This design was run with modified .lib files in place of the original ASAP7 PDK's. Gate delays, capacitances and power were changed (see the excerpt below), so these are not the results of the original ASAP7. The PDK's .lef, .gds and wire RC files are unchanged.

<file path="src/rtl/arb_grant_mux_pkg.sv">
// arb_pkg: shared client-index type and a lowest-set-bit helper
// used by the grant mux and by the arbiter-side benches.  Rev 1.0
`default_nettype none

package arb_pkg;

  localparam int CLIENTS_DEF = 32;

  typedef logic [$clog2(CLIENTS_DEF)-1:0] client_idx_t;

  function automatic client_idx_t onehot_lowest_idx(input logic [CLIENTS_DEF-1:0] g);
    onehot_lowest_idx = '0;
    for (int i = CLIENTS_DEF - 1; i >= 0; i--) begin
      if (g[i]) onehot_lowest_idx = client_idx_t'(i);
    end
  endfunction

endpackage

`default_nettype wire

</file>
<file path="src/rtl/arb_grant_mux_if.sv">
// arb_grant_mux_if: grant/payload inputs and valid/ready output of the grant mux.
// Rev 1.0
`default_nettype none

interface arb_grant_mux_if #(
  parameter int CLIENTS = 32,
  parameter int DATA_W  = 32,
  parameter int IDX_W   = (CLIENTS > 1) ? $clog2(CLIENTS) : 1
);
  logic [CLIENTS-1:0]        grant;
  logic [CLIENTS*DATA_W-1:0] client_data;
  logic                      stall;
  logic                      out_valid;
  logic                      out_ready;
  logic [DATA_W-1:0]         out_data;
  logic [IDX_W-1:0]          out_client;
  logic                      grant_err;

  modport master (
    output grant, client_data, out_ready,
    input  stall, out_valid, out_data, out_client, grant_err
  );

  modport slave (
    input  grant, client_data, out_ready,
    output stall, out_valid, out_data, out_client, grant_err
  );
endinterface

`default_nettype wire

</file>
<file path="src/rtl/arb_grant_mux_enc.sv">
// arb_onehot_enc: combinational lowest-set-bit encoder, grant -> {idx, any}.
// Rev 1.0
`default_nettype none

module arb_onehot_enc #(
  parameter int CLIENTS = 32,
  parameter int IDX_W   = (CLIENTS > 1) ? $clog2(CLIENTS) : 1
) (
  input  wire logic [CLIENTS-1:0] i_grant,
  output logic      [IDX_W-1:0]   o_idx,
  output logic                    o_any
);

  // Scanning downward lets the lowest set bit win on a multi-hot grant.
  always_comb begin
    o_idx = '0;
    for (int i = CLIENTS - 1; i >= 0; i--) begin
      if (i_grant[i]) o_idx = IDX_W'(i);
    end
    o_any = |i_grant;
  end

endmodule

`default_nettype wire

</file>
<file path="src/rtl/arb_grant_mux.sv">
// arb_grant_mux: payload mux + 2-entry skid buffer behind the round-robin arbiter.
// Optional multi-hot grant checker: ARB_GRANT_MUX_ONEHOT_CHK_EN.  Rev 1.0
`default_nettype none

module arb_grant_mux
  import arb_pkg::*;
#(
  parameter int CLIENTS = CLIENTS_DEF,
  parameter int DATA_W  = 32,
  parameter int IDX_W   = (CLIENTS > 1) ? $clog2(CLIENTS) : 1
) (
  input wire logic      clk,
  input wire logic      rst,
  arb_grant_mux_if.slave bus
);

  logic [IDX_W-1:0]  w_idx;
  logic              w_any;
  logic [DATA_W-1:0] w_sel_data;
  logic              w_accept;
  logic              w_pop;

  logic              r_main_v;
  logic [DATA_W-1:0] r_main_data;
  logic [IDX_W-1:0]  r_main_idx;
  logic              r_skid_v;
  logic [DATA_W-1:0] r_skid_data;
  logic [IDX_W-1:0]  r_skid_idx;

  arb_onehot_enc #(
    .CLIENTS (CLIENTS),
    .IDX_W   (IDX_W)
  ) u_enc (
    .i_grant (bus.grant),
    .o_idx   (w_idx),
    .o_any   (w_any)
  );

  assign w_sel_data = bus.client_data[int'(w_idx) * DATA_W +: DATA_W];
  assign w_accept   = w_any && !r_skid_v;
  assign w_pop      = r_main_v && bus.out_ready;

  // Accept is blocked while the skid entry is full, so skid drain and accept never coincide.
  always_ff @(posedge clk or posedge rst) begin
    if (rst) begin
      r_main_v    <= 1'b0;
      r_main_data <= '0;
      r_main_idx  <= '0;
      r_skid_v    <= 1'b0;
      r_skid_data <= '0;
      r_skid_idx  <= '0;
    end else if (r_skid_v) begin
      if (w_pop) begin
        r_main_data <= r_skid_data;
        r_main_idx  <= r_skid_idx;
        r_skid_v    <= 1'b0;
      end
    end else if (w_accept) begin
      if (!r_main_v || w_pop) begin
        r_main_v    <= 1'b1;
        r_main_data <= w_sel_data;
        r_main_idx  <= w_idx;
      end else begin
        r_skid_v    <= 1'b1;
        r_skid_data <= w_sel_data;
        r_skid_idx  <= w_idx;
      end
    end else if (w_pop) begin
      r_main_v <= 1'b0;
    end
  end

  assign bus.stall      = r_skid_v;
  assign bus.out_valid  = r_main_v;
  assign bus.out_data   = r_main_data;
  assign bus.out_client = r_main_idx;

`ifdef ARB_GRANT_MUX_ONEHOT_CHK_EN
  logic w_multi;
  logic r_grant_err;

  assign w_multi = |(bus.grant & (bus.grant - CLIENTS'(1)));

  always_ff @(posedge clk or posedge rst) begin
    if (rst) r_grant_err <= 1'b0;
    else     r_grant_err <= r_grant_err | w_multi;
  end

  assign bus.grant_err = r_grant_err;
`else
  assign bus.grant_err = 1'b0;
`endif

endmodule

`default_nettype wire

</file>
<file path="src/flat_wrapper.sv">
// flat-port wrapper written by rule: the top's interface ports become plain ports
module arb_grant_mux_flat import arb_pkg::*;
#(
  parameter int CLIENTS = CLIENTS_DEF,
  parameter int DATA_W  = 32,
  parameter int IDX_W   = (CLIENTS > 1) ? $clog2(CLIENTS) : 1
)
  (clk, rst, bus_grant, bus_client_data, bus_out_ready, bus_stall, bus_out_valid, bus_out_data, bus_out_client, bus_grant_err);
  arb_grant_mux_if #(.CLIENTS(CLIENTS), .DATA_W(DATA_W), .IDX_W(IDX_W)) bus_i ();
  input wire logic clk;
  input wire logic rst;
  input wire logic [$bits(bus_i.grant)-1:0] bus_grant;
  input wire logic [$bits(bus_i.client_data)-1:0] bus_client_data;
  input wire logic [$bits(bus_i.out_ready)-1:0] bus_out_ready;
  output wire logic [$bits(bus_i.stall)-1:0] bus_stall;
  output wire logic [$bits(bus_i.out_valid)-1:0] bus_out_valid;
  output wire logic [$bits(bus_i.out_data)-1:0] bus_out_data;
  output wire logic [$bits(bus_i.out_client)-1:0] bus_out_client;
  output wire logic [$bits(bus_i.grant_err)-1:0] bus_grant_err;
  assign bus_i.grant = bus_grant;
  assign bus_i.client_data = bus_client_data;
  assign bus_i.out_ready = bus_out_ready;
  assign bus_stall = bus_i.stall;
  assign bus_out_valid = bus_i.out_valid;
  assign bus_out_data = bus_i.out_data;
  assign bus_out_client = bus_i.out_client;
  assign bus_grant_err = bus_i.grant_err;
  arb_grant_mux #(.CLIENTS(CLIENTS), .DATA_W(DATA_W), .IDX_W(IDX_W)) u_core (.clk(clk), .rst(rst), .bus(bus_i));
endmodule
</file>
<file path="config.mk">
export PLATFORM = asap7
export DESIGN_NAME = arb_grant_mux_flat
export DESIGN_NICKNAME = d
export VERILOG_FILES = /design/src/rtl/arb_grant_mux_pkg.sv /design/src/rtl/arb_grant_mux_if.sv /design/src/rtl/arb_grant_mux_enc.sv /design/src/rtl/arb_grant_mux.sv /design/src/flat_wrapper.sv
export SDC_FILE = /design/constraint.sdc
export NUM_CORES = 1
export LEC_CHECK = 0
export BUFFER_PORTS_ARGS = -buffer_cell BUFx2_ASAP7_75t_R
export CAP_MARGIN = 10
export CORE_AREA = 2 2 35.2 35.4
export CORNER = TC
export CTS_CLUSTER_DIAMETER = 25
export DETAILED_ROUTE_END_ITERATION = 10
export DIE_AREA = 0 0 37.2 37.4
export PLACE_DENSITY_LB_ADDON = 0.12
export SYNTH_ARGS = -nofsm -noshare
export SYNTH_HDL_FRONTEND = slang
export SYNTH_HIERARCHICAL = 1
export SYNTH_MINIMUM_KEEP_SIZE = 0
export SYNTH_SLANG_ARGS = --single-unit
export TC_NLDM_LIB_FILES = /design/modified/asap7sc7p5t_AO_RVT_TT_nldm_211120.lib /design/modified/asap7sc7p5t_INVBUF_RVT_TT_nldm_220122.lib /design/modified/asap7sc7p5t_OA_RVT_TT_nldm_211120.lib /design/modified/asap7sc7p5t_SIMPLE_RVT_TT_nldm_211120.lib /design/modified/asap7sc7p5t_SEQ_RVT_TT_nldm_220123.lib
</file>
<file path="constraint.sdc">
# times in ps, capacitances in fF
create_clock -name clk -period 420 [get_ports clk]
set_input_delay 21 -clock clk [delete_from_list [all_inputs] [get_ports clk]]
set_output_delay 21 -clock clk [all_outputs]
set_load 2 [all_outputs]
</file>
<file path="asap7_excerpts/config.mk">
# From asap7/config.mk (excerpt)
# The design's config.mk overrides what is set with ?=.
export DONT_USE_CELLS          = *x1p*_ASAP7* *xp*_ASAP7*
export DONT_USE_CELLS          += SDF* ICG*
export PLACE_DENSITY ?= 0.60
export MIN_ROUTING_LAYER       ?= M2
export MIN_CLK_ROUTING_LAYER   ?= M4
export MAX_ROUTING_LAYER       ?= M7
</file>
<file path="asap7_excerpts/tech.lef">
# From asap7/lef/asap7_tech_1x_201209.lef (excerpt)
LAYER M2
  TYPE ROUTING ;
  DIRECTION HORIZONTAL ;
  WIDTH 0.018 ;
  PITCH 0.045 0.036 ;
END M2
LAYER M3
  TYPE ROUTING ;
  DIRECTION VERTICAL ;
  PITCH 0.036 ;
  WIDTH 0.018 ;
END M3
LAYER M4
  TYPE ROUTING ;
  DIRECTION HORIZONTAL ;
  PITCH 0.048 ;
  WIDTH 0.024 ;
END M4
LAYER M5
  TYPE ROUTING ;
  DIRECTION VERTICAL ;
  PITCH 0.048 ;
  WIDTH 0.024 ;
END M5
LAYER M6
  TYPE ROUTING ;
  DIRECTION HORIZONTAL ;
  PITCH 0.064 ;
  WIDTH 0.032 ;
END M6
LAYER M7
  TYPE ROUTING ;
  DIRECTION VERTICAL ;
  PITCH 0.064 ;
  WIDTH 0.032 ;
  TYPE ROUTING ;
  DIRECTION VERTICAL ;
END M7
# From asap7/lef/asap7sc7p5t_28_R_1x_220121a.lef (excerpt)
SITE asap7sc7p5t
  CLASS CORE ;
  SIZE 0.054 BY 0.270 ;
END asap7sc7p5t
</file>
<file path="asap7_excerpts/setRC.tcl">
# From asap7/setRC.tcl (excerpt)
# kohm/um and fF/um, for estimates until the routed wires are extracted.
set_layer_rc -layer M2 -resistance 4.62311E-02 -capacitance 1.84542E-01
set_layer_rc -layer M3 -resistance 3.63251E-02 -capacitance 1.53955E-01
set_layer_rc -layer M4 -resistance 2.03083E-02 -capacitance 1.89434E-01
set_layer_rc -layer M5 -resistance 1.93005E-02 -capacitance 1.71593E-01
set_layer_rc -layer M6 -resistance 1.18619E-02 -capacitance 1.76146E-01
set_layer_rc -layer M7 -resistance 1.25311E-02 -capacitance 1.47030E-01
set_wire_rc -signal -resistance 3.23151E-02 -capacitance 1.73323E-01
set_wire_rc -clock -resistance 5.13971E-02 -capacitance 1.44549E-01
</file>
<file path="asap7_excerpts/modified/cells.lib">
/* modified .lib: these are not the original PDK's values */
/* Excerpt of the modified library that the flow read. It holds, for a selection of cell families,
   the type with the most total area after synthesis (run 1). It also covers part of the worst setup
   path after layout (run 1). Delay tables are given for some arcs of that path, cut to the rows and
   columns near its slews and loads. Further tables are examples, with their first few index points
   only. Units and nominal conditions, the same in each file, are given once. Other cells,
   attributes and tables are omitted. */
/* /design/modified/asap7sc7p5t_AO_RVT_TT_nldm_211120.lib (modified) */
library (asap7sc7p5t_AO_RVT_TT_nldm_211120) {
  delay_model : table_lookup;
  capacitive_load_unit (1,ff);
  leakage_power_unit : "1pW";
  time_unit : "1ps";
  voltage_unit : "1V";
  input_threshold_pct_fall : 50;
  input_threshold_pct_rise : 50;
  nom_voltage : 0.7;
  output_threshold_pct_fall : 50;
  output_threshold_pct_rise : 50;
  slew_lower_threshold_pct_fall : 10;
  slew_lower_threshold_pct_rise : 10;
  slew_upper_threshold_pct_fall : 90;
  slew_upper_threshold_pct_rise : 90;
  lu_table_template (delay_template_7x7_x1) {
    variable_1 : input_net_transition;
    variable_2 : total_output_net_capacitance;
  }
  power_lut_template (power_template_7x7_x1) {
    variable_1 : input_transition_time;
    variable_2 : total_output_net_capacitance;
  }
  cell (AO33x2_ASAP7_75t_R) {
    area : 0.1458;
    leakage_power () {
      value : 190.188;
    }
    pin (Y) {
      direction : output;
      function : "(A1 * A2 * A3) + (B1 * B2 * B3)";
      internal_power () {
        related_pin : "B3";
        when : "(!A1 * !A2 * !A3 * B1 * B2)";
        rise_power (power_template_7x7_x1) {
          index_1 ("5, 10");
          index_2 ("1.44, 2.88");
          values ( \
            "0.175007, 0.180386", \
            "0.173071, 0.178307" \
          );
        }
      }
    }
    pin (A1) {
      direction : input;
      capacitance : 0.364588;
    }
    pin (A2) {
      direction : input;
      capacitance : 0.317435;
    }
    pin (A3) {
      direction : input;
      capacitance : 0.342002;
    }
    pin (B1) {
      direction : input;
      capacitance : 0.38883;
    }
    pin (B2) {
      direction : input;
      capacitance : 0.346237;
    }
    pin (B3) {
      direction : input;
      capacitance : 0.361885;
    }
  }
  cell (AOI211x1_ASAP7_75t_R) {
    area : 0.17496;
    pin (Y) {
      direction : output;
      function : "(!A1 * !B * !C) + (!A2 * !B * !C)";
      timing () {
        related_pin : "A2";
        timing_sense : negative_unate;
        timing_type : combinational;
        cell_fall (delay_template_7x7_x1) {
          index_1 ("10, 20, 40");
          index_2 ("0.72, 1.44");
          values ( \
            "14.5792, 18.3604", \
            "17.3401, 21.1239", \
            "22.4142, 27.0071" \
          );
        }
      }
    }
    pin (A1) {
      direction : input;
      capacitance : 0.6078;
    }
    pin (A2) {
      direction : input;
      capacitance : 0.669743;
    }
    pin (B) {
      direction : input;
      capacitance : 0.651697;
    }
    pin (C) {
      direction : input;
      capacitance : 0.713501;
    }
  }
}
/* /design/modified/asap7sc7p5t_INVBUF_RVT_TT_nldm_220122.lib (modified) */
library (asap7sc7p5t_INVBUF_RVT_TT_nldm_211120) {
  lu_table_template (delay_template_7x7_x1) {
    variable_1 : input_net_transition;
    variable_2 : total_output_net_capacitance;
  }
  cell (BUFx2_ASAP7_75t_R) {
    area : 0.0729;
    leakage_power () {
      value : 156.89;
    }
    pin (Y) {
      direction : output;
      function : "A";
    }
    pin (A) {
      direction : input;
      capacitance : 0.416738;
    }
  }
  cell (BUFx3_ASAP7_75t_R) {
    area : 0.08748;
    pin (Y) {
      direction : output;
      function : "A";
      timing () {
        related_pin : "A";
        timing_sense : positive_unate;
        timing_type : combinational;
        cell_rise (delay_template_7x7_x1) {
          index_1 ("20, 40, 80, 160");
          index_2 ("2.88, 5.76, 11.52");
          values ( \
            "24.5922, 29.1179, 37.5421", \
            "30.3145, 34.9159, 43.4462", \
            "38.0787, 42.7227, 51.2597", \
            "48.4087, 53.3133, 61.8696" \
          );
        }
      }
    }
    pin (A) {
      direction : input;
      capacitance : 0.49108;
    }
  }
  cell (INVx1_ASAP7_75t_R) {
    area : 0.04374;
    leakage_power () {
      value : 39.9039;
    }
    pin (Y) {
      direction : output;
      function : "!A";
      timing () {
        related_pin : "A";
        timing_sense : negative_unate;
        timing_type : combinational;
        cell_rise (delay_template_7x7_x1) {
          index_1 ("5, 10");
          index_2 ("0.72, 1.44");
          values ( \
            "5.04222, 7.18411", \
            "6.35053, 8.47961" \
          );
        }
      }
    }
    pin (A) {
      direction : input;
      capacitance : 0.576533;
    }
  }
}
/* /design/modified/asap7sc7p5t_OA_RVT_TT_nldm_211120.lib (modified) */
library (asap7sc7p5t_OA_RVT_TT_nldm_211120) {
  lu_table_template (delay_template_7x7_x1) {
    variable_1 : input_net_transition;
    variable_2 : total_output_net_capacitance;
  }
  cell (OA21x2_ASAP7_75t_R) {
    area : 0.10206;
    leakage_power () {
      value : 135.145;
    }
    pin (Y) {
      direction : output;
      function : "(A1 * B) + (A2 * B)";
      timing () {
        related_pin : "A1";
        timing_sense : positive_unate;
        timing_type : combinational;
        cell_fall (delay_template_7x7_x1) {
          index_1 ("5, 10, 20, 40");
          index_2 ("1.44, 2.88, 5.76");
          values ( \
            "22.4276, 25.7049, 31.0966", \
            "23.6098, 26.878, 32.2778", \
            "25.982, 29.2463, 34.6494", \
            "30.3045, 33.5915, 39.0331" \
          );
        }
      }
    }
    pin (A1) {
      direction : input;
      capacitance : 0.454841;
    }
    pin (A2) {
      direction : input;
      capacitance : 0.479611;
    }
    pin (B) {
      direction : input;
      capacitance : 0.469576;
    }
  }
}
/* /design/modified/asap7sc7p5t_SIMPLE_RVT_TT_nldm_211120.lib (modified) */
library (asap7sc7p5t_SIMPLE_RVT_TT_nldm_211120) {
  lu_table_template (delay_template_7x7_x1) {
    variable_1 : input_net_transition;
    variable_2 : total_output_net_capacitance;
  }
  power_lut_template (power_template_7x7_x1) {
    variable_1 : input_transition_time;
    variable_2 : total_output_net_capacitance;
  }
  cell (AND2x2_ASAP7_75t_R) {
    area : 0.08748;
    leakage_power () {
      value : 104.85;
    }
    pin (Y) {
      direction : output;
      function : "(A * B)";
      timing () {
        related_pin : "A";
        timing_sense : positive_unate;
        timing_type : combinational;
        cell_rise (delay_template_7x7_x1) {
          index_1 ("5, 10, 20");
          index_2 ("1.44, 2.88, 5.76");
          values ( \
            "13.9313, 16.5003, 20.9635", \
            "14.7997, 17.3609, 21.8414", \
            "16.4548, 19.0116, 23.4806" \
          );
        }
      }
    }
    pin (A) {
      direction : input;
      capacitance : 0.468826;
    }
    pin (B) {
      direction : input;
      capacitance : 0.510532;
    }
  }
  cell (NAND2x1_ASAP7_75t_R) {
    area : 0.08748;
    leakage_power () {
      value : 105.833;
    }
    pin (Y) {
      direction : output;
      function : "(!A) + (!B)";
      timing () {
        related_pin : "A";
        timing_sense : negative_unate;
        timing_type : combinational;
        cell_fall (delay_template_7x7_x1) {
          index_1 ("10, 20, 40, 80");
          index_2 ("0.72, 1.44");
          values ( \
            "6.96174, 8.64307", \
            "8.40299, 10.3813", \
            "10.4457, 12.8842", \
            "12.8653, 16.2052" \
          );
        }
      }
      internal_power () {
        related_pin : "B";
        rise_power (power_template_7x7_x1) {
          index_1 ("5, 10");
          index_2 ("0.72, 1.44, 2.88");
          values ( \
            "0.180322, 0.187495, 0.193305", \
            "0.173228, 0.178848, 0.185349" \
          );
        }
      }
    }
    pin (A) {
      direction : input;
      capacitance : 1.0991;
    }
    pin (B) {
      direction : input;
      capacitance : 1.09927;
    }
  }
  cell (NOR2x1_ASAP7_75t_R) {
    area : 0.08748;
    leakage_power () {
      value : 88.6278;
    }
    pin (Y) {
      direction : output;
      function : "(!A * !B)";
      timing () {
        related_pin : "A";
        timing_sense : negative_unate;
        timing_type : combinational;
        cell_rise (delay_template_7x7_x1) {
          index_1 ("10, 20");
          index_2 ("0.72, 1.44, 2.88");
          values ( \
            "9.37932, 11.8386, 16.6705", \
            "11.4555, 14.1921, 19.0499" \
          );
        }
      }
    }
    pin (A) {
      direction : input;
      capacitance : 0.931265;
    }
    pin (B) {
      direction : input;
      capacitance : 0.945977;
    }
  }
  cell (OR4x1_ASAP7_75t_R) {
    area : 0.10206;
    leakage_power () {
      value : 65.7319;
    }
    pin (Y) {
      direction : output;
      function : "(A) + (B) + (C) + (D)";
      timing () {
        related_pin : "A";
        timing_sense : positive_unate;
        timing_type : combinational;
        cell_fall (delay_template_7x7_x1) {
          index_1 ("10, 20, 40");
          index_2 ("2.88, 5.76");
          values ( \
            "32.4185, 40.694", \
            "34.1533, 42.4378", \
            "38.3924, 46.6835" \
          );
        }
      }
    }
    pin (A) {
      direction : input;
      capacitance : 0.435208;
    }
    pin (B) {
      direction : input;
      capacitance : 0.402854;
    }
    pin (C) {
      direction : input;
      capacitance : 0.399877;
    }
    pin (D) {
      direction : input;
      capacitance : 0.414079;
    }
  }
  cell (TIEHIx1_ASAP7_75t_R) {
    area : 0.04374;
    leakage_power () {
      value : 0.78915;
    }
    pin (H) {
      direction : output;
      function : "1";
    }
  }
}
/* /design/modified/asap7sc7p5t_SEQ_RVT_TT_nldm_220123.lib (modified) */
library (asap7sc7p5t_SEQ_RVT_TT_nldm_220123) {
  lu_table_template (delay_template_7x7) {
    variable_1 : input_net_transition;
    variable_2 : total_output_net_capacitance;
  }
  power_lut_template (passive_power_template_7x1) {
    variable_1 : input_transition_time;
  }
  cell (DFFASRHQNx1_ASAP7_75t_R) {
    area : 0.37908;
    leakage_power () {
      value : 300.097;
    }
    pin (QN) {
      direction : output;
      function : "IQN";
      timing () {
        related_pin : "CLK";
        timing_sense : non_unate;
        timing_type : rising_edge;
        cell_rise (delay_template_7x7) {
          index_1 ("5, 10, 20");
          index_2 ("0.72, 1.44");
          values ( \
            "51.7989, 57.0373", \
            "53.5408, 58.7776", \
            "56.9298, 62.184" \
          );
        }
      }
    }
    pin (CLK) {
      direction : input;
      capacitance : 0.421238;
      internal_power () {
        when : "(!D * !RESETN * !SETN * !QN)";
        rise_power (passive_power_template_7x1) {
          index_1 ("5, 10");
          values ( \
            "0.210941, 0.208645" \
          );
        }
      }
    }
    pin (D) {
      direction : input;
      capacitance : 0.511128;
    }
    pin (RESETN) {
      direction : input;
      capacitance : 0.673209;
    }
    pin (SETN) {
      direction : input;
      capacitance : 0.9823;
    }
    ff (IQN,IQNN) {
      clear : "!SETN";
      clocked_on : "CLK";
      next_state : "!D";
      preset : "!RESETN";
    }
  }
}
</file>
Results with the modified .lib:
# The excerpt's cells in the synthesized netlist (run 1)
[synth_cell_usage] cell="NAND2x1" count=1036 total_area_um2=90.629
[synth_cell_usage] cell="AO33x2" count=256 total_area_um2=37.325
[synth_cell_usage] cell="DFFASRHQNx1" count=76 total_area_um2=28.810
[synth_cell_usage] cell="OA21x2" count=136 total_area_um2=13.880
[synth_cell_usage] cell="BUFx2" count=134 total_area_um2=9.769
[synth_cell_usage] cell="OR4x1" count=36 total_area_um2=3.674
[synth_cell_usage] cell="BUFx3" count=38 total_area_um2=3.324
[synth_cell_usage] cell="AND2x2" count=37 total_area_um2=3.237
[synth_cell_usage] cell="INVx1" count=61 total_area_um2=2.668
[synth_cell_usage] cell="NOR2x1" count=17 total_area_um2=1.487
[synth_cell_usage] cell="AOI211x1" count=2 total_area_um2=0.350
[synth_cell_usage] cell="TIEHIx1" count=1 total_area_um2=0.044
[synth_cell_usage] cell="other types (13)" count=193 total_area_um2=24.684
[synth_cell_usage] cell="total" count=2023 total_area_um2=219.881

# Slew, load and delay along the final worst setup path (run 1)
# With extracted wires. A load is pins plus wire; the timer also models wire resistance, so a delay can differ from the table's value at that load.
[layout_launch] path_kind="input -> register" input_arrival_ps=21.0
[layout_path_arcs] cell="BUFx2" pins="A -> Y" edges="fall -> fall" wire_delay_in_ps=0.1 input_transition_ps=0.2 fanout=3 load_fF=2.19 cell_delay_ps=19.8
[layout_path_arcs] cell="NOR2x1" pins="A -> Y" edges="fall -> rise" wire_delay_in_ps=0.2 input_transition_ps=13.3 fanout=1 load_fF=0.69 cell_delay_ps=9.9
[layout_path_arcs] cell="AO21x1" pins="A1 -> Y" edges="rise -> rise" wire_delay_in_ps=0.1 input_transition_ps=9.8 fanout=1 load_fF=0.75 cell_delay_ps=16.0
[layout_path_arcs] cell="AO21x1" pins="A2 -> Y" edges="rise -> rise" wire_delay_in_ps=0.1 input_transition_ps=9.8 fanout=1 load_fF=0.54 cell_delay_ps=15.5
[layout_path_arcs] cell="AO21x1" pins="A2 -> Y" edges="rise -> rise" wire_delay_in_ps=0.0 input_transition_ps=8.3 fanout=1 load_fF=0.80 cell_delay_ps=16.1
[layout_path_arcs] cell="AOI211x1" pins="A2 -> Y" edges="rise -> fall" wire_delay_in_ps=0.1 input_transition_ps=10.2 fanout=1 load_fF=0.56 cell_delay_ps=13.8
[layout_path_arcs] cell="OR3x1" pins="C -> Y" edges="fall -> fall" wire_delay_in_ps=0.1 input_transition_ps=16.8 fanout=1 load_fF=0.82 cell_delay_ps=23.2
[layout_path_arcs] cell="AOI211x1" pins="A2 -> Y" edges="fall -> rise" wire_delay_in_ps=0.1 input_transition_ps=9.4 fanout=1 load_fF=0.61 cell_delay_ps=12.1
[layout_path_arcs] cell="OA211x2" pins="A2 -> Y" edges="rise -> rise" wire_delay_in_ps=0.1 input_transition_ps=15.7 fanout=4 load_fF=7.84 cell_delay_ps=40.3
[layout_path_arcs] cell="BUFx3" pins="A -> Y" edges="rise -> rise" wire_delay_in_ps=2.4 input_transition_ps=42.1 fanout=6 load_fF=7.76 cell_delay_ps=36.4
[layout_path_arcs] cell="BUFx6f" pins="A -> Y" edges="rise -> rise" wire_delay_in_ps=4.7 input_transition_ps=34.8 fanout=11 load_fF=12.01 cell_delay_ps=31.3
[layout_path_arcs] cell="BUFx3" pins="A -> Y" edges="rise -> rise" wire_delay_in_ps=3.2 input_transition_ps=27.6 fanout=4 load_fF=4.65 cell_delay_ps=29.4
[layout_path_arcs] cell="NAND2x1" pins="A -> Y" edges="rise -> fall" wire_delay_in_ps=0.3 input_transition_ps=20.1 fanout=1 load_fF=0.57 cell_delay_ps=8.0
[layout_path_arcs] cell="AO33x2" pins="A3 -> Y" edges="fall -> fall" wire_delay_in_ps=0.0 input_transition_ps=6.8 fanout=1 load_fF=0.52 cell_delay_ps=35.3
[layout_path_arcs] cell="OA21x2" pins="A1 -> Y" edges="fall -> fall" wire_delay_in_ps=0.0 input_transition_ps=12.4 fanout=1 load_fF=3.77 cell_delay_ps=28.3
[layout_path_arcs] cell="OR4x1" pins="A -> Y" edges="fall -> fall" wire_delay_in_ps=2.3 input_transition_ps=21.8 fanout=2 load_fF=3.06 cell_delay_ps=34.6
[layout_path_arcs] cell="AOI221x1" pins="B2 -> Y" edges="fall -> rise" wire_delay_in_ps=1.0 input_transition_ps=23.7 fanout=1 load_fF=0.68 cell_delay_ps=15.9
[layout_path_end] t_arrival_ps=422.0 t_required_ps=458.4 setup_slack_ps=36.4

Results with the modified .lib:
==> results.md, run 1 <==
- Internal Pwr Total: 0.8936 mW
- Routed wl M4: 2438 µm
- Largest net degree at the start of global routing: 49
- Drt drc: 0
- Core Rows: 123
- Maxcap violations: 0
- Crit-path max FO: 11
- Synthesis-to-layout area growth: 45.21%
- Sw frac: 43.08%
- Die Y: 37.40 µm
- Starting DRT DRC Count: 715
- ANT nets after route: 0
- Slew headroom: 34.15%
- Switching Power: 0.6764 mW
- CP Buf/Inv Count: 4
- Largest area contributor in the netlist: NAND2x1
- Clock buffer depth: 2
- Synth top area cells: NAND2x1 41%, AO33x2 17%, DFFASRHQNx1 13%
- Placer Congestion: 0.6551
- H-tree Lvls: 3
- CTS tree: done
- Final-stage net count: 4255
- Cell area after layout: 319.3 µm²
- Via count: 27.34k
- Setup CP Type: input pin to register
- GRT Overall Usage: 12.97%
- Starting Density: 20.00%
- DRT Pass-1 Iters: 5
- Mapped cell area: 219.9 µm²
- Syn Inst Count: 2023
- CTS clk-pin slew, worst paths: 18 ps
- Pins Over Slew Limit: 0
- Worst path cell trace: BUFx2 -> NOR2x1 -> AO21x1 -> AO21x1 -> AO21x1 -> AOI211x1 -> OR3x1 -> AOI211x1 -> OA211x2 -> BUFx3 -> BUFx6f -> BUFx3 -> NAND2x1 -> AO33x2 -> OA21x2 -> OR4x1 -> AOI221x1
- CP max stage delay: 40 ps
- First-pass GRT wire length: 20440 µm
- Core area: 1099 µm²
- Synth Register Bits: 76
- Gate power share: 65.9%
- WL final: 15860 µm
- Postcts setup bufs: 0
- Reg power frac: 22.9%
- IO Port Bufs: 1097
- Final Hold Viols: 0
- Post-synthesis sequential area ratio: 13.10%
- Power density cells: 4918 nW/µm²
- Crit. End Element: register
- Leakage: 296.0 nW
- Ports: 1099
- M3 wire length: 6559 µm
- Final period demand of the worst path: 383.6 ps
- Detailed placement HPWL: 14020 µm
- Slew at the pin with the worst max-slew slack: 210.7 ps
- CTS buffer count: 9
- Layout cell share with drive strength beyond 1: 54.98%
- Delay-heaviest family, CP: compound AO/OA/AOI/OAI gates
- Top cell by count, worst path: AO21x1
- Die area: 1391 µm²
- Setup TNS: 0 ps
- Clock Power Share: 11.2%
- Final setup fails: 0
- YS warnings: 34
- Syn avg cell area: 0.1087 µm²
- Final Cycle Share: 91.34%
- Worst Path Required: 458 ps
- Sink Count: 76
- Skew final: 3.567 ps
- Max VDD drop: 2062 µV
- Vias/cell: 7.792
- CP max-delay cell: OA211x2
- Number of library cell types mapped by synthesis: 25
- Area after DPL: 316.9 µm²
- CTS root buf: BUFx8
- Final worst slack: 36.37 ps
- Dpl cells: 3490
- CP Data Arrival Time: 422 ps
- RSZ-0062 raised after global routing: false
- Top-area cell type share of the netlist area: 41.22%
- Worst skew pair latency: 61 ps
- Die width: 37.20 µm
- Critical Path Source Type: input pin
- Hold Path Class: input pin to register
- Total congestion overflow: 0
- Maximum clock frequency: 2607 MHz
- Number of diodes: 0
- Avg WL per Cell: 4.520 µm
- Via count of the first global-routing pass: 24.68k
- Status: complete, no violations
- Place WS: -32.67 ps
- Layout Cells excl Fill: 3509
- DRT M2 WL: 5014 µm
-- placed cells by master, fill, tap and decap left out, drive strengths merged, types with 17 or more instances in the layout --
cell          n
AND2         37
AND3         34
AO21         19
AO33        256
AOI21        39
AOI221       33
BUF        1311
DFFASRHQN    76
INV          66
NAND2      1036
NOR2         17
OA21        136
OR4          36
TIEHI        76
-- sequential cells by signal (all words and copies together), names as in the netlist --
register,count
u_core/bus.out_valid,1
u_core/bus.stall,1
u_core/bus.out_client,5
u_core/r_skid_idx,5
u_core/r_skid_data,32
u_core/bus.out_data,32
-- through the flow --
| step | utilization [%] | total power, mW | hold WS (ps) |
|---|---|---|---|
| after floorplan | - | 0.9584 | 29.70 |
| after global placement | 28.83 | 1.408 | 52.02 |
| after detailed placement | 28.83 | 1.412 | 53.24 |
| after CTS | 29.04 | 1.593 | 0.2481 |
| after global routing | 29.04 | 1.644 | 2.390 |
| final | 29.04 | 1.570 | 7.874 |
-- kinds of logic after synthesis --
group                  count (synthesis)  synth area share, %
other                                  2              0.03979
AND/OR/NAND/NOR                     1178                47.15
flip-flops                            76                13.10
buffers and inverters                274                9.953
AO/OA/AOI/OAI                        493                29.76
-- layout make-up --
type,instances,area [µm²]
tie cells,77,3.368
multi-input cells,1671,169.1
fillers,5644,780.0
flip-flops and latches,76,28.81
well taps,308,8.981
clock inverters,4,0.2770
inverters,62,2.829
repair buffers,1299,104.0
clock buffers,12,1.910
-- final timing paths --
path / start / to / slack [ps] / depth (start not counted)
min reg2reg: u_core/bus.out_data[5] / u_core/bus.out_data[5] / 62 / 1
max reg2reg: u_core/bus.stall / u_core/r_skid_data[16] / 147 / 5
min in group asynchronous: rst / u_core/bus.out_client[2] / 13 / 4
max in group asynchronous: rst / u_core/bus.stall / 255 / 5
max: bus_grant[29] / u_core/bus.out_data[19] / 36 / 17
min: bus_out_ready / u_core/bus.out_valid / 8 / 4
-- worst register-to-register path, stage delays in order (launching register included) --
cell and delay [ps]:
DFFASRHQNx1 77, NAND2x1 20, OR3x1 50, BUFx6f 45, AND2x2 52, AOI21x1 10
-- metal layers --
layer  global-route usage [%]  share of wire (%)
M7                          0              0.019
M6                          0                  0
M5                      8.524                 12
M4                      9.031                 15
M3                      23.50                 41
M2                      23.45                 32
-- what timing repair did --
action,in CTS,in global routing
hold buffers,3,0
resized for setup,0,0
hold endpoints to repair,24,0
-- synthesized netlist by cell type --
cell type    number
BUFx12f           5
AO33x2          256
AOI21x1          39
NAND2x1        1036
OA211x2           8
OR3x1             9
AND3x1           34
TIEHIx1           1
INVx2             1
OR2x2             6
OR4x1            36
BUFx4f           12
AND2x2           37
BUFx3            38
BUFx2           134
AO21x1           19
AOI211x1          2
OR5x1             3
OA21x2          136
NOR2x1           17
AOI221x1         33
INVx1            61
BUFx6f           23
DFFASRHQNx1      76
TIELOx1           1
-- power by group through the flow --
stage | logic (mW) | clock network, mW | registers [mW]
floorplan | 0.614 | 0 | 0.345
global placement | 1.05 | 0 | 0.363
detailed placement | 1.05 | 0 | 0.364
CTS | 1.05 | 0.179 | 0.361
global route | 1.09 | 0.185 | 0.366
finish | 1.04 | 0.176 | 0.359
Note: power is estimated with default switching activity, not from simulation.
==> run 2, diff against run 1 <==
--- a/config.mk
+++ b/config.mk
@@ -7,11 +7,11 @@
 export LEC_CHECK = 0
 export BUFFER_PORTS_ARGS = -buffer_cell BUFx2_ASAP7_75t_R
 export CAP_MARGIN = 10
-export CORE_AREA = 2 2 35.2 35.4
+export CORE_AREA = 2 2 35.8 36
 export CORNER = TC
 export CTS_CLUSTER_DIAMETER = 25
 export DETAILED_ROUTE_END_ITERATION = 10
-export DIE_AREA = 0 0 37.2 37.4
+export DIE_AREA = 0 0 37.8 38
 export PLACE_DENSITY_LB_ADDON = 0.12
 export SYNTH_ARGS = -nofsm -noshare
 export SYNTH_HDL_FRONTEND = slang
==> constraint.sdc (replaced) <==
# times in ps, capacitances in fF
create_clock -name clk -period 330 [get_ports clk]
set_input_delay 16.5 -clock clk [delete_from_list [all_inputs] [get_ports clk]]
set_output_delay 16.5 -clock clk [all_outputs]
set_load 2 [all_outputs]
Results with the modified .lib:
==> results.md, run 2 (same netlist as run 1, synthesis figures left out) <==
- Status: finished with violations (was complete, no violations)
- Failing checks: setup timing
- Commonest non-fill, non-tap cell in the layout: BUFx2 (unchanged)
- Slew at the pin with the worst max-slew slack: 153.8 ps (was 210.7 ps)
- CP Buf/Inv Count: 5 (was 4)
- CP max stage delay: 36 ps (was 40 ps)
- RSZ-0062 raised after global routing: true (was false)
- GRT Overall Usage: 13.05% (was 12.97%)
- Worst hold slack: 4.488 ps (was 7.874 ps)
- Setup CP Type: input pin to register (unchanged)
- Core Rows: 125 (was 123)
- ANT nets after route: 0 (unchanged)
- Worst Path Required: 371 ps (was 458 ps)
- Sink Count: 76 (unchanged)
- IO Port Bufs: 1097 (unchanged)
- First-pass GRT wire length: 20930 µm (was 20440 µm)
- Worst path cell trace: BUFx12f -> OR2x2 -> AO21x1 -> AO21x1 -> AO21x1 -> AOI211x1 -> OR3x1 -> AOI211x1 -> OA211x2 -> BUFx12f -> INVx13 -> BUFx12f -> BUFx4f -> NAND2x1 -> AO33x2 -> OA21x2 -> OR4x1 -> AOI221x1 (was BUFx2 -> NOR2x1 -> AO21x1 -> AO21x1 -> AO21x1 -> AOI211x1 -> OR3x1 -> AOI211x1 -> OA211x2 -> BUFx3 -> BUFx6f -> BUFx3 -> NAND2x1 -> AO33x2 -> OA21x2 -> OR4x1 -> AOI221x1)
- Ports: 1099 (unchanged)
- Core area: 1137 µm² (was 1099 µm²)
- Crit. End Element: register (unchanged)
- CTS clk-pin slew, worst paths: 18 ps (about the same)
- Clock buffer depth: 2 (unchanged)
- Setup TNS: -1608 ps (was 0 ps)
- Final setup fails: 64 (was 0)
- Die Y: 38 µm (was 37.40 µm)
- Hold path startpoint: bus_grant[1] (was bus_out_ready)
- Via count of the first global-routing pass: 24.85k (was 24.68k)
- Die width: 37.80 µm (was 37.20 µm)
- CTS tree: done (unchanged)
- Final-stage net count: 4329 (was 4255)
- CP startpoint: bus_grant[27] (was bus_grant[29])
- Critical Path Source Type: input pin (unchanged)
- Drt drc: 0 (unchanged)
- Final Cycle Share: 110.2%
- Total congestion overflow: 0 (unchanged)
- H-tree Lvls: 3 (unchanged)
- Maxcap violations: 0 (unchanged)
- CP max-delay cell: OR4x1 (was OA211x2)
- Die area: 1436 µm² (was 1391 µm²)
- Hold Path Class: input pin to register (unchanged)
- CTS root buf: BUFx8 (unchanged)
- CTS buffer count: 9 (unchanged)
- Power density cells: 6228 nW/µm² (was 4918 nW/µm²)
- Final Hold Viols: 0 (unchanged)
- Final period demand of the worst path: 363.8 ps
- Leakage: 341.6 nW (was 296.0 nW)
- Crit-path max FO: 13 (was 11)
- Starting Density: 19.33% (was 20.00%)
- Pins Over Slew Limit: 0 (unchanged)
- Final worst slack: -33.78 ps (was 36.37 ps)
- Detailed placement HPWL: 14520 µm (was 14020 µm)
- Max VDD drop: 2786 µV (was 2062 µV)
- Largest net degree at the start of global routing: 39 (was 49)
- Total Power: 2.109 mW (was 1.570 mW)
- Vias/cell: 7.565 (was 7.792)
- CP Data Arrival Time: 405 ps (was 422 ps)
- Worst skew pair latency: 63 ps (was 61 ps)
- Layout cell share with drive strength beyond 1: 56.21% (was 54.98%)
- Synthesis-to-layout area growth: 54.00% (was 45.21%)
- Maximum clock frequency: 2749 MHz
- Reg2reg start: u_core/bus.stall (unchanged)
- Avg WL per Cell: 4.596 µm (was 4.520 µm)
- Number of diodes: 0 (unchanged)
- Commonest non-fill, non-tap cells in the layout: 1095 x BUFx2, 1029 x NAND2x1, 256 x AO33x2 (was 1100 x BUFx2, 1036 x NAND2x1, 256 x AO33x2)
- WL final: 16490 µm (was 15860 µm)
- Slew headroom: 51.94% (was 34.15%)
- Delay-heaviest family, CP: compound AO/OA/AOI/OAI gates (unchanged)
- Placer Congestion: 0.6470 (was 0.6551)
- Starting DRT DRC Count: 628 (was 715)
- Via count: 27.14k (was 27.34k)
- Skew final: 4.465 ps (was 3.567 ps)
- DRT Pass-1 Iters: 4 (was 5)
## run 2: changes by cell type in the layout (fill, tap and decap cells not counted), sizes merged
cell	before	now
BUF	1311	1382
CKINVDC	0	1
INV	66	68
## run 2: worst min-delay path: cells and delay by family
family	cells	cell delay (ps)
buffers and inverters	2	28
AOI/OAI and AO/OA	1	23
and+or+nand+nor	1	14
## run 2: what timing repair did
action,4_1_cts,5_1_grt
pin swaps,17,26
setup buffers,9,3
setup endpoints to repair,64,64
endpoints found under the hold margin,38,0
cloned,12,1
hold buffers,4,0
gates resized for setup,135,32
## run 2: power breakdown
part	switching (mW)	internal, mW	total, mW	leakage [nW]
logic	0.700	0.726	1.43	324
clock network	0.112	0.118	0.230	3.14
registers	0.0785	0.373	0.451	15.0
total	0.891	1.22	2.11	342
## run 2: area by class of cell
| type | count | area, µm² |
|---|---|---|
| fill | 6096 | 798.6 |
| multi-input combinational | 1671 | 169.5 |
| timing repair buffer | 1372 | 122.3 |
| sequential | 76 | 28.81 |
| tap | 313 | 9.127 |
| tie | 77 | 3.368 |
| inverter | 62 | 2.901 |
| clock buffer | 10 | 1.677 |
| clock inverter | 6 | 0.7727 |
| timing repair inverter | 1 | 0.1166 |
## run 2: worst paths after layout
path                                                  to  depth (start not counted)  slack [ps]
worst max-delay path             u_core/bus.out_data[23]                         18         -34
worst min-delay path                u_core/r_skid_idx[2]                          4           4
worst max register to register   u_core/bus.out_data[14]                          4          79
worst min register to register    u_core/bus.out_data[0]                          1          61
max in group asynchronous         u_core/r_skid_data[23]                          5         205
min in group asynchronous       u_core/bus.out_client[2]                          4           9
## run 2: through the flow
stage               util, %  area [µm²]  cells  setup WS, ps
floorplan                 -       232.7   2098        -33.27
global placement      28.40       323.0   3544        -114.7
detailed placement    28.40       323.0   3544        -115.4
CTS                   29.59       336.5   3584        -24.23
global route          29.77       338.6   3588        -36.02
finish                29.77       338.6   3588        -33.78
## run 2: routing by layer
metal / GRT usage, % / vias to the layer above / wire, µm
M2: 24.63 / 14629 / 5529
M6: 0 / 0 / 3
M5: 9.090 / 12 / 1981
M7: 0 / - / 0
M1: - / 9674 / -
M3: 22.47 / 2120 / 6581
M4: 8.970 / 708 / 2396
==> run 3, diff against run 2 <==
--- a/config.mk
+++ b/config.mk
@@ -9,6 +9,7 @@
 export CAP_MARGIN = 10
 export CORE_AREA = 2 2 35.8 36
 export CORNER = TC
+export CTS_BUF_LIST = BUFx8_ASAP7_75t_R
 export CTS_CLUSTER_DIAMETER = 25
 export DETAILED_ROUTE_END_ITERATION = 10
 export DIE_AREA = 0 0 37.8 38
Results with the modified .lib:
==> results.md, run 3 (same netlist as run 1, synthesis figures left out) <==
- Status: finished with violations (unchanged)
- Failing checks: setup timing (unchanged)
- Placer Congestion: 0.6470 (unchanged)
- Worst hold path cell count: 4 (unchanged)
- Layout cell share with drive strength beyond 1: 56.21% (about the same)
- Routed wl M4: 2374 µm (was 2396 µm)
- GRT Overall Usage: 13.12% (was 13.05%)
- Vias/cell: 7.541 (was 7.565)
- Setup CP Type: input pin to register (unchanged)
- Slew at the pin with the worst max-slew slack: 153.8 ps (about the same)
- Slew headroom: 51.93% (was 51.94%)
- RSZ-0062 raised after global routing: true (unchanged)
- Power density cells: 6206 nW/µm² (was 6228 nW/µm²)
- Maximum clock frequency: 2720 MHz (was 2749 MHz)
- Starting DRT DRC Count: 672 (was 628)
- Total congestion overflow: 0 (unchanged)
- IO Port Bufs: 1097 (unchanged)
- M3 GRT Util: 22.68% (was 22.47%)
- Drt drc: 0 (unchanged)
- Die Y: 38 µm (unchanged)
- Crit. End Element: register (unchanged)
- Via count: 27.13k (was 27.14k)
- CTS clk-pin slew, worst paths: 18 ps (about the same)
- Final-stage net count: 4338 (was 4329)
- CP Data Arrival Time: 409 ps (was 405 ps)
- Leakage: 343.6 nW (was 341.6 nW)
- Dpl cells: 3544 (unchanged)
- Commonest non-fill, non-tap cells in the layout: 1095 x BUFx2, 1032 x NAND2x1, 256 x AO33x2 (was 1095 x BUFx2, 1029 x NAND2x1, 256 x AO33x2)
- Final period demand of the worst path: 367.7 ps (was 363.8 ps)
- CP startpoint: bus_grant[31] (was bus_grant[27])
- Final Hold Viols: 0 (unchanged)
- Clock buffer depth: 2 (unchanged)
- Reg2reg start: u_core/bus.stall (unchanged)
- Core area: 1137 µm² (unchanged)
- Final Cycle Share: 111.4% (was 110.2%)
- Skew final: 4.481 ps (was 4.465 ps)
- ANT nets after route: 0 (unchanged)
- Final setup fails: 64 (unchanged)
- Commonest non-fill, non-tap cell in the layout: BUFx2 (unchanged)
- Avg WL per Cell: 4.600 µm (was 4.596 µm)
- H-tree Lvls: 3 (unchanged)
- Pins Over Slew Limit: 0 (unchanged)
- M3 wire length: 6623 µm (was 6581 µm)
- Layout Cells excl Fill: 3597 (was 3588)
- Sink Count: 76 (unchanged)
- Routing usage on M4: 8.994% (was 8.970%)
- Worst hold slack: 4.420 ps (was 4.488 ps)
- DRT M2 WL: 5573 µm (was 5529 µm)
- Starting Density: 19.33% (unchanged)
- R2r worst-path depth: 4 (unchanged)
- Die width: 37.80 µm (unchanged)
- Critical Path Source Type: input pin (unchanged)
- CTS buffer count: 9 (unchanged)
- Hold path startpoint: bus_grant[1] (unchanged)
- Via count of the first global-routing pass: 24.87k (was 24.85k)
- Ports: 1099 (unchanged)
- WL final: 16550 µm (was 16490 µm)
- Grt peak-use layer: M2 (unchanged)
- Detailed placement HPWL: 14520 µm (unchanged)
- Global routing usage on M2: 24.76% (was 24.63%)
- Hold Path Class: input pin to register (unchanged)
- Number of diodes: 0 (unchanged)
- CTS root buf: BUFx8 (unchanged)
- Synthesis-to-layout area growth: 54.38% (was 54.00%)
- DRT Pass-1 Iters: 4 (unchanged)
- Largest net degree at the start of global routing: 39 (unchanged)
- Maxcap violations: 0 (unchanged)
- Worst skew pair latency: 63 ps (about the same)
- Max VDD drop: 2759 µV (was 2786 µV)
- CTS tree: done (unchanged)
- Core Rows: 125 (unchanged)
- Fill count: 6102 (was 6096)
- Final worst slack: -37.71 ps (was -33.78 ps)
- Crit-path max FO: 7 (was 13)
- Total Power: 2.107 mW (was 2.109 mW)
- Worst Path Required: 371 ps (about the same)
- Die area: 1436 µm² (unchanged)
- First-pass GRT wire length: 21030 µm (was 20930 µm)
==> run 3: routing by layer <==
layer,vias up,share of wire [%]
M1,9692,-
M2,14583,34
M3,2144,40
M4,698,14
M5,8,12
M6,0,0
M7,-,0
==> run 3: stage by stage <==
step	util, %	setup WS, ps	TNS (ps)	cell area, µm²
5_1_grt	29.85	-39.18	-2195	339.5
2_1_floorplan	-	-33.27	-1924	232.7
3_3_place_gp	28.40	-114.7	-6679	323.0
6_report	29.85	-37.71	-1830	339.5
4_1_cts	29.71	-26.64	-1352	337.8
3_5_place_dp	28.40	-115.4	-6706	323.0
==> run 3: where the power goes <==
part | internal [mW] | switching [mW] | total, mW
registers | 0.373 | 0.0784 | 0.451
logic | 0.729 | 0.700 | 1.43
clock network | 0.113 | 0.113 | 0.226
==> run 3: layout make-up <==
| cell class | count | area [µm²] | area share, % |
|---|---|---|---|
| clock buffers | 9 | 1.575 | 0.4639 |
| tie cells | 77 | 3.368 | 0.9922 |
| flip-flops and latches | 76 | 28.81 | 8.487 |
| well taps | 313 | 9.127 | 2.689 |
| clock inverters | 7 | 0.8165 | 0.2405 |
| repair buffers | 1380 | 123.3 | 36.32 |
| inverters | 62 | 2.901 | 0.8547 |
| repair inverters | 2 | 0.2333 | 0.06872 |
| multi-input cells | 1671 | 169.3 | 49.88 |
==> run 3: worst max-delay path, stage by stage <==
cell and delay [ps]:
BUFx12f 12, OR2x2 14, AO21x1 15, AO21x1 15, AO21x1 16, AOI211x1 13
OR3x1 21, AOI211x1 11, OA211x2 31, BUFx12f 27, BUFx12f 25, BUFx12f 30
BUFx12f 21, NAND2x1 6, AO33x2 37, OA21x2 26, OR4x1 34, AOI221x1 15
==> run 3: what timing repair did <==
item / CTS / global route
gates resized for setup: 145 / 25
endpoints found under the setup margin: 64 / 64
setup buffers: 11 / 0
endpoints found under the hold margin: 38 / 0
cloned: 19 / 3
pin swaps: 16 / 35
hold buffers: 4 / 0
==> run 3: worst paths after layout <==
check / to / slack [ps]
min reg2reg: u_core/bus.out_data[0] / 61
min in group asynchronous: u_core/bus.out_client[2] / 9
min: u_core/r_skid_idx[2] / 4
max reg2reg: u_core/bus.out_data[14] / 77
max in group asynchronous: u_core/r_skid_data[23] / 205
max: u_core/bus.out_data[23] / -38
